**src/rtl/kaipokrandt_bus_ctrl.sv**
```systemverilog
// kaipokrandt_bus_ctrl: round-robin arbiter and sequencer for register-to-register transfers on the shared tristate bus
module kaipokrandt_bus_ctrl #(
    parameter int NREG = 4,
    parameter int IW = 2
) (
    input  logic            clk,
    input  logic            reset,
    input  logic            req0,
    input  logic [IW-1:0]   src0,
    input  logic [IW-1:0]   dst0,
    input  logic            ext0,
    output logic            gnt0,
    input  logic            req1,
    input  logic [IW-1:0]   src1,
    input  logic [IW-1:0]   dst1,
    input  logic            ext1,
    output logic            gnt1,
    output logic [NREG-1:0] drv_en,
    output logic [NREG-1:0] ld_en,
    output logic            extout_en,
    output logic            busy,
    output logic            err
);
    typedef enum logic [1:0] {IDLE, DRIVE, LOAD, DONE} state_t;
    localparam logic [IW:0] NREG_W = (IW+1)'(NREG);
    localparam logic [NREG-1:0] ONE = NREG'(1);
    state_t state, state_nxt;
    logic [IW-1:0] src_q, dst_q, src_w, dst_w;
    logic ext_q, id_q, err_q, ptr, extout_hold;
    logic pick, ext_w, bad_w, any_req;
    always_comb begin
        any_req = req0 || req1;
        pick = (req0 && req1) ? ptr : req1;
        src_w = pick ? src1 : src0;
        dst_w = pick ? dst1 : dst0;
        ext_w = pick ? ext1 : ext0;
        bad_w = (src_w == dst_w) || ({1'b0, src_w} >= NREG_W) || ({1'b0, dst_w} >= NREG_W);
        state_nxt = state;
        case (state)
            IDLE:  state_nxt = any_req ? (bad_w ? DONE : DRIVE) : IDLE;
            DRIVE: state_nxt = LOAD;
            LOAD:  state_nxt = DONE;
            DONE:  state_nxt = IDLE;
            default: state_nxt = IDLE;
        endcase
    end
    // Outputs depend only on registered state and latched fields.
    always_comb begin
        drv_en = (state == DRIVE || state == LOAD) ? ONE << src_q : '0;
        ld_en = (state == LOAD) ? ONE << dst_q : '0;
        gnt0 = (state == DONE) && !id_q;
        gnt1 = (state == DONE) && id_q;
        err = (state == DONE) && err_q;
        busy = state != IDLE;
        extout_en = extout_hold;
    end
    always_ff @(posedge clk) begin
        if (!reset) begin
            state <= IDLE;
            src_q <= '0;
            dst_q <= '0;
            ext_q <= 1'b0;
            id_q <= 1'b0;
            err_q <= 1'b0;
            ptr <= 1'b0;
            extout_hold <= 1'b0;
        end else begin
            state <= state_nxt;
            if (state == IDLE && any_req) begin
                src_q <= src_w;
                dst_q <= dst_w;
                ext_q <= ext_w;
                id_q <= pick;
                err_q <= bad_w;
            end
            if (state == LOAD && dst_q == '0)
                extout_hold <= ext_q;
            if (state == DONE)
                ptr <= ~id_q;
        end
    end
endmodule

```
**config.mk**
```make
export PLATFORM = asap7
export DESIGN_NAME = kaipokrandt_bus_ctrl
export DESIGN_NICKNAME = d
export VERILOG_FILES = /design/src/rtl/kaipokrandt_bus_ctrl.sv
export SDC_FILE = /design/constraint.sdc
export NUM_CORES = 1
export LEC_CHECK = 0
export ABC_AREA = 1
export BUFFER_PORTS_ARGS = -buffer_cell BUFx2_ASAP7_75t_R
export CAP_MARGIN = 0
export CORE_MARGIN = 2
export CORE_UTILIZATION = 50
export CORNER = BC
export DETAILED_ROUTE_END_ITERATION = 8
export HOLD_SLACK_MARGIN = 8.0
export PLACE_DENSITY = 0.8
export SYNTH_ARGS = -nofsm -noshare
export SYNTH_HDL_FRONTEND = slang
export SYNTH_SLANG_ARGS = --single-unit
```
**constraint.sdc**
```tcl
# times in ps, capacitances in fF
create_clock -name clk -period 165 [get_ports clk]
set_input_delay 8.25 -clock clk [delete_from_list [all_inputs] [get_ports clk]]
set_output_delay 8.25 -clock clk [all_outputs]
set_load 0.5 [all_outputs]
```
==> results of run 1 <==
## registers in the layout, summed over array words and instances, names as in the netlist
register	count
state	2
ext_q	1
src_q	2
ptr	1
id_q	1
dst_q	2
extout_en	1
err_q	1
## worst min-delay path by stage
stage	depth (start not counted)	slack (ps)	start	end
CTS	3	9	reset	state[0]
floorplan	1	8	reset	state[0]
global placement	2	30	reset	state[0]
global route	3	9	reset	state[0]
finish	4	9	src0[0]	src_q[0]
detailed placement	2	30	reset	state[0]
## metrics by stage
stage | TNS (ps) | util [%] | total power, W | hold WS [ps] | std cells
final | 0 | 74.6 | 0.000386 | 8.62 | 158
after global routing | -6.78 | 74.6 | 0.000398 | 8.77 | 158
after CTS | 0 | 72.6 | 0.000373 | 8.62 | 155
after detailed placement | 0 | 68.3 | 0.000297 | 30.0 | 145
after global placement | 0 | 68.3 | 0.000295 | 29.5 | 145
after floorplan | 0 | - | 0.000254 | 8.48 | 85
## synth_stat cells
cell type / count
INVx4: 1
AO21x1: 4
OA21x2: 5
INVx5: 1
OR2x2: 1
AOI21x1: 5
AND2x2: 4
NOR2x1: 6
NAND3x1: 3
OR2x4: 1
INVx1: 15
XOR2x1: 1
NAND2x1: 6
NAND2x2: 3
DFFHQNx1: 11
OA211x2: 2
AOI211x1: 1
AND3x1: 9
OAI21x1: 5
BUFx6f: 1
## per-layer routing
metal	track usage (%)	routed length [µm]	vias up	part of all wire [%]
M7	0	0	-	0
M6	0	0	0	0
M5	1.96	12	0	5.2
M4	2.70	35	11	15
M3	8.33	110	58	48
M2	7.14	71	396	31
M1	-	-	354	-
## logic make-up (layout without fill, tap and decap cells)
| group | count (synthesis) | after routing | share of synthesized area (%) |
|---|---|---|---|
| AND/OR/NAND/NOR | 33 | 33 | 32.7 |
| buffers and inverters | 18 | 59 | 9.80 |
| XOR/XNOR | 1 | 1 | 1.73 |
| AO/OA/AOI/OAI | 22 | 22 | 24.1 |
| flip-flops | 11 | 11 | 31.7 |
## power by group through the flow
stage	clock [W]	combinational, W	sequential [W]
finish	0.0000675	0.000174	0.000145
global route	0.0000707	0.000182	0.000146
CTS	0.0000668	0.000162	0.000145
detailed placement	0	0.000149	0.000148
global placement	0	0.000147	0.000148
floorplan	0	0.000107	0.000147
## repair_timing
action | CTS | global route
endpoints found under the setup margin | 4 | 5
hold endpoints to repair | 7 | 0
resized for setup | 1 | 6
setup buffers | 2 | 3
pin swaps | 1 | 4
hold buffers | 4 | 0
## critical path, stage by stage, from the launching register on
cell	delay, ps
DFFHQNx1	49
OR2x2	27
AND2x4	18
AND3x1	18
BUFx3	12
## cell type report
class / count / area, µm² / area share, %
multi-input combinational: 56 / 5.99 / 42.0
inverter: 17 / 0.846 / 5.92
timing repair buffer: 38 / 3.00 / 21.0
sequential: 11 / 3.21 / 22.5
tap: 32 / 0.933 / 6.54
clock buffer: 4 / 0.292 / 2.04
==> reports/qor.yml, run 1 <==
run_status: "complete, no violations"
cts_max_path_buffers: 2
gpl.final_weighted_congestion: 0.480
post-dp-hpwl_um: 198
floorplan.rows: 16
drc: 0
drt_iter0_drc: 22
max_capacitance_violation_total: 0
first_global_vias: 820
fp.dieArea_um2: 72.2
placeableCoreArea_um2: 19.1
final.period_utilization_pct: 99.0
reg2reg_to: "ext_q"
cts_tree: "built"
syn_area_per_cell_um2: 0.119
global_route_wire_length_before_repair_um: 368
worstSetupStartpointType: "register"
synth_top_cell_by_area: "DFFHQNx1"
power.share.clock_pct: 17.5
synthToLayoutAreaGrowth_pct: 41.1
detail_route.wirelength_um: 231
required_ps: 157
synth.net_count: 99
critPathArrivalTime_ps: 155
placed_area_um2: 13.1
worstMarginPinSlew_ps: 53.6
ys.warnings.count: 1
setup_viol: 0
cts.sinks: 11
vias: 819
fillerInstances: 110
route.detailed.wl_per_inst_um: 1.46
p_leak_nw: 8.85
antenna_violating_nets_post_route: 0
worst_slew_margin_rel_pct: 83.3
rsz0062_at_grt: "yes"
final_layout_size_suffix_gt1_share_pct: 48.4
grt_overflow: 0
insertedDiodeCount: 0
power-per-cell-area_nw_per_um2: 27000
slew_violations: 0
num-nets-final: 141
synthCells: 85
preCtsSetupSlack_ps: 4.26
postSynthRegisterBits: 11
final_critical_path_setup_slack_ps: 1.67
final-hold-violation-count: 0
final.min_clock_period_ps: 163
cts.clk_slew.worst_paths_ps: 16
numCtsBuffers: 3
maxClockFrequency_mhz: 6120
final_common_cell: "BUFx2"
yosysUniqueCellTypes: 20
initial_core_util_pct: 52.9
synth_sequential_area_ratio_pct: 31.7
total_switching_power_w: 0.000133
timing.setup.critical_path_class: "reg2out"
kind_of_end_point_of_the_critical_path: "output port"
layout_common_cells: "30 x BUFx2, 15 x INVx1, 11 x DFFHQNx1, 11 x BUFx3, 8 x AND3x1"
regToRegSetupSlack_ps: 6
die_width_um: 8.50
ir_drop_mv: 8.68
cp_max_fo: 5
worst_r2r_startpoint: "state[0]"
comb_power_share_pct: 45.0
grt_start_max_net_pins: 8
first_pass_iters: 2
p_sw_share_pct: 34.6
grt_util_all_layers_pct: 4.11
port_buffers: 26
cts.htree.levels: 1
final_design_area_no_fill_um2: 14.3
num_io_pins: 27
die_y_um: 8.50
clock-skew-final_ps: 1.95
synth_largest_type_area_fraction_pct: 31.7
power_frac_seq_pct: 37.5
worst_setup_path_endpoint: "drv_en[3]"
clock_latency_ps: 30
post_drt_via_cell_ratio: 5.18
p_int_w: 0.000252
clock_tree.root_cell: "BUFx2"
worstSetupStartpoint: "state[0]"
syn-cell-area_um2: 10.1
hold_class: "in2reg"
length_in_cells_of_the_worst_reg_to_reg_path: 6
synth.top_cells.by_area: "DFFHQNx1 32%, AND3x1 7.8%, INVx1 6.5%"
Power figures use the tool's default switching activity.
==> run 2, diff against run 1 <==
Settings changed: HOLD_SLACK_MARGIN 8.0 to 10.0.
==> run 2 against run 1 <==
Worst setup slack lost 0.23 ps. First-iteration DRC count down 18%. Non-clock buffer count grew 4. Cell count up 2.5%. Die area did not move. Via count up 2.6%. Sequential power about the same. Power up 0.72%. Clock skew about the same. Register-to-register slack is essentially flat. Largest power group unchanged.
==> reports/qor.yml, run 2 (same netlist as run 1, synthesis figures left out) <==
numCtsBuffers: 3
grt_overflow: 0
slowest_stage: "DFFHQNx1"
regToRegSetupSlack_ps: 6
reg2reg_to: "ext_q"
final_layout_size_suffix_gt1_share_pct: 50.0
clock-skew-final_ps: 1.92
p_leak_nw: 9.02
critPathArrivalTime_ps: 155
hold_end: "id_q"
post_drt_via_cell_ratio: 5.19
ir_drop_mv: 8.70
p_total_w: 0.000388
final_util_pct: 76.1
cp_num_buf_inv: 1
placed_area_um2: 13.1
min-delay-start: "reset"
m3_wire_len_um: 118
die_y_um: 8.50
hold-worst-slack_ps: 11.2
grt_util_all_layers_pct: 4.17
initial_core_util_pct: 52.9
reg.largest.list: "dst_q (2), src_q (2), state (2)"
wl_m4_um: 31
first_global_vias: 827
gpl.final_weighted_congestion: 0.480
maxClockFrequency_mhz: 6110
final_common_cell: "BUFx2"
slowest_delay_ps: 49
setup_viol: 0
port_buffers: 26
drc: 0
slew_violations: 0
vias: 840
cell_family_contributing_the_most_delay_on_the_critical_path: "simple AND/OR/NAND/NOR gates"
worstMarginPinSlew_ps: 54.4
kind_of_end_point_of_the_critical_path: "output port"
global_route_wire_length_before_repair_um: 373
post-dp-hpwl_um: 198
max_capacitance_violation_total: 0
fp.dieArea_um2: 72.2
route.detailed.wl_per_inst_um: 1.46
worst_slew_margin_rel_pct: 83.0
cts.sinks: 11
drt-m2-wl_um: 75
drt_iter0_drc: 18
floorplan.rows: 16
die_width_um: 8.50
cp_max_fo: 5
timing.setup.critical_path_class: "reg2out"
run_status: "complete, no violations"
hold_class: "in2reg"
final.min_clock_period_ps: 164
clock_latency_ps: 30
cts_tree: "built"
final.period_utilization_pct: 99.1
cell_breakdown_of_the_critical_path: "OR2x2 -> AND2x4 -> AND3x1 -> BUFx3"
clock_tree.root_cell: "BUFx2"
final_design_area_no_fill_um2: 14.6
worst_r2r_startpoint: "state[0]"
antenna_violating_nets_post_route: 0
worstSetupStartpointType: "register"
first_pass_iters: 2
num_io_pins: 27
detail_route.wirelength_um: 237
synthToLayoutAreaGrowth_pct: 43.9
placeableCoreArea_um2: 19.1
insertedDiodeCount: 0
cts.clk_slew.worst_paths_ps: 17
setup_total_negative_slack_ps: 0
num-nets-final: 145
final-hold-violation-count: 0
layout_common_cells: "34 x BUFx2, 15 x INVx1, 11 x DFFHQNx1, 11 x BUFx3, 8 x AND3x1"
cts.htree.levels: 1
required_ps: 157
power-per-cell-area_nw_per_um2: 26700
whs_path_depth: 3
length_in_cells_of_the_worst_reg_to_reg_path: 6
cts_max_path_buffers: 2
grt_start_max_net_pins: 8
rsz0062_at_grt: "yes"
==> run 2: layer usage <==
metal,track usage (%),vias up,part of all wire [%]
M7,0,-,0
M6,0,0,0
M5,1.84,0,4.6
M4,2.35,11,13
M3,8.60,54,50
M2,7.55,413,32
M1,-,362,-
==> run 2: worst reg2reg max path: stages, from the launching register on <==
cell and delay [ps]:
DFFHQNx1 49, NAND2x2 11, BUFx3 15, AOI21x1 27, INVx4 15, AO21x1 19, OA211x2 22
==> run 2: power by group <==
group / internal [W] / switching [W]
logic: 0.0000932 / 0.0000827
clock network: 0.0000322 / 0.0000357
registers: 0.000128 / 0.0000161
==> run 2: worst max path at each step <==
stage / start / endpoint / slack [ps] / depth (start not counted)
global route: state[0] / drv_en[0] / -2 / 4
global placement: ptr / state[1] / 8 / 7
floorplan: ptr / err_q / 9 / 7
detailed placement: ptr / state[1] / 4 / 7
CTS: state[0] / drv_en[3] / 1 / 5
finish: state[0] / drv_en[3] / 1 / 4
==> run 2: final cells by class <==
cell class	count	area (µm²)
sequential	11	3.21
multi-input combinational	56	5.99
inverter	17	0.846
tap	32	0.933
clock buffer	4	0.292
timing repair buffer	42	3.30
fill	108	4.56
==> run 2: timing repair <==
item	4_1_cts	5_1_grt
gates cloned	0	0
hold endpoints to repair	10	0
gates resized for setup	1	6
pin swaps	1	4
endpoints found under the setup margin	4	5
setup buffers	2	3
hold buffers	8	0
==> run 2: metrics by stage <==
stage	setup slack, ps	cells
5_1_grt	-1.68	162
4_1_cts	1.40	159
2_1_floorplan	8.82	85
6_report	1.45	162
3_3_place_gp	7.74	145
3_5_place_dp	4.26	145
==> run 3, diff against run 2 <==
Clock period 165 ps to 180 ps, I/O delays scaled along.
==> run 3 against run 2 <==
Combinational power fell by 26%. Core utilization shrank 4.6 points. Global-route usage shrank 0.25 points. Critical endpoint is now drv_en[2]. Hold slack lost 0.87 ps. Critical path depth unchanged. Largest power group is now registers. Sequential cell count stayed put. Cell count is 4.9% lower. Routed wire length fell by 9.3%. Die area did not move. Worst setup slack improved by 10 ps. Via count decreased by 6.3%.
==> reports/qor.yml, run 3 (same netlist as run 1, synthesis figures left out) <==
slew_violations: 0
power.share.clock_pct: 18.9
fp.dieArea_um2: 72.2
slowest_delay_ps: 49
placed_area_um2: 12.8
setup_viol: 0
grt_overflow: 0
power-per-cell-area_nw_per_um2: 23800
p_int_w: 0.000210
power_frac_seq_pct: 40.8
post_cts.repair.setup_buffers: 0
cell_family_contributing_the_most_delay_on_the_critical_path: "simple AND/OR/NAND/NOR gates"
gpl.final_weighted_congestion: 0.483
layout_common_cells: "38 x BUFx2, 15 x INVx1, 11 x DFFHQNx1"
final_layout_size_suffix_gt1_share_pct: 45.9
clock_tree.root_cell: "BUFx2"
run_status: "complete, no violations"
worstSetupStartpointType: "register"
grt_start_max_net_pins: 9
first_global_vias: 796
final-hold-violation-count: 0
max_capacitance_violation_total: 0
drt_iter0_drc: 22
cp_num_buf_inv: 1
final.min_clock_period_ps: 168
num_io_pins: 27
kind_of_end_point_of_the_critical_path: "output port"
grt_util_all_layers_pct: 3.92
hold-worst-slack_ps: 10.4
fillerInstances: 113
route.detailed.wl_per_inst_um: 1.40
global_route_wire_length_before_repair_um: 353
worstMarginPinSlew_ps: 65.3
numCtsBuffers: 3
clock-skew-final_ps: 1.03
drc: 0
final-instance-count-excl-fill: 154
post_drt_via_cell_ratio: 5.11
comb_power_share_pct: 40.3
placeableCoreArea_um2: 19.1
cts.clk_slew.worst_paths_ps: 16
cts_tree: "built"
cts.htree.levels: 1
worst_slew_margin_rel_pct: 79.6
rsz0062_at_grt: "no"
placed_cells_incl_taps: 142
final_design_area_no_fill_um2: 13.7
slowest_stage: "DFFHQNx1"
m3_layer_usage_reported_by_global_route_pct: 7.85
ir_drop_mv: 8.13
p_sw_share_pct: 35.5
maxClockFrequency_mhz: 5950
clock_latency_ps: 29
gr_layer_usage_m4_pct: 2.40
die_y_um: 8.50
insertedDiodeCount: 0
final.period_utilization_pct: 93.4
cp_max_fo: 5
antenna_violating_nets_post_route: 0
sequential_cell_area_um2: 3.21
globalRoute.busiestLayer: "M3"
total_switching_power_w: 0.000115
num-nets-final: 137
cts_max_path_buffers: 2
synthToLayoutAreaGrowth_pct: 35.2
final_common_cell: "BUFx2"
floorplan.rows: 16
timing.setup.critical_path_class: "reg2out"
setup_total_negative_slack_ps: 0
post-dp-hpwl_um: 187
reg.largest.list: "dst_q (2), src_q (2), state (2)"
p_leak_nw: 8.03
hold_class: "in2reg"
cell_breakdown_of_the_critical_path: "OR2x2 -> AND2x2 -> AND3x1 -> BUFx2"
vias: 787
grt_util_m2_pct: 7.09
cts.sinks: 11
critPathArrivalTime_ps: 159
detail_route.wirelength_um: 215
multi_input_comb_area_um2: 5.92
initial_core_util_pct: 52.9
port_buffers: 26
required_ps: 171
first_pass_iters: 2
die_width_um: 8.50
## run 3: stage by stage
step	setup slack (ps)	total power [W]	utilization, %
after floorplan	23.8	0.000233	-
after global placement	19.9	0.000262	66.9
after detailed placement	15.9	0.000263	66.9
after CTS	11.4	0.000326	71.5
after global routing	5.83	0.000336	71.5
final	11.8	0.000325	71.5
## run 3: path summary, 6_finish.rpt
kind         startpoint        end  slack, ps  depth (start not counted)
max            state[1]  drv_en[2]         12                          4
min             src1[1]   src_q[1]         10                          4
max reg2reg         ptr   state[1]         23                          7
min reg2reg        id_q        ptr         47                          2
## run 3: area by class of cell
cell class                 count  share of cell area (%)
multi-input combinational     56                    43.3
inverter                      17                    6.18
sequential                    11                    23.5
timing repair buffer          34                    18.1
tap                           32                    6.82
clock buffer                   4                    2.13
## run 3: power by group through the flow
stage | clock [W] | sequential [W] | combinational, W
3_3_place_gp | 0 | 0.000136 | 0.000127
4_1_cts | 0.0000610 | 0.000133 | 0.000132
6_report | 0.0000616 | 0.000133 | 0.000131
2_1_floorplan | 0 | 0.000135 | 0.0000982
3_5_place_dp | 0 | 0.000136 | 0.000128
5_1_grt | 0.0000645 | 0.000134 | 0.000138
## run 3: metal layers
layer  vias to the layer above  wire (µm)
M1                         345          -
M2                         386         72
M3                          45         98
M4                          11         30
M5                           0         13
M6                           0          0
M7                           -          0
## run 3: worst min-delay path, cell delays in order
cell	delay, ps
BUFx2	10
INVx1	6
OAI21x1	10
OA21x2	17
## run 3: timing repair
item	CTS	global route
hold buffers	8	0
hold endpoints to repair	10	0
resized for setup	0	0
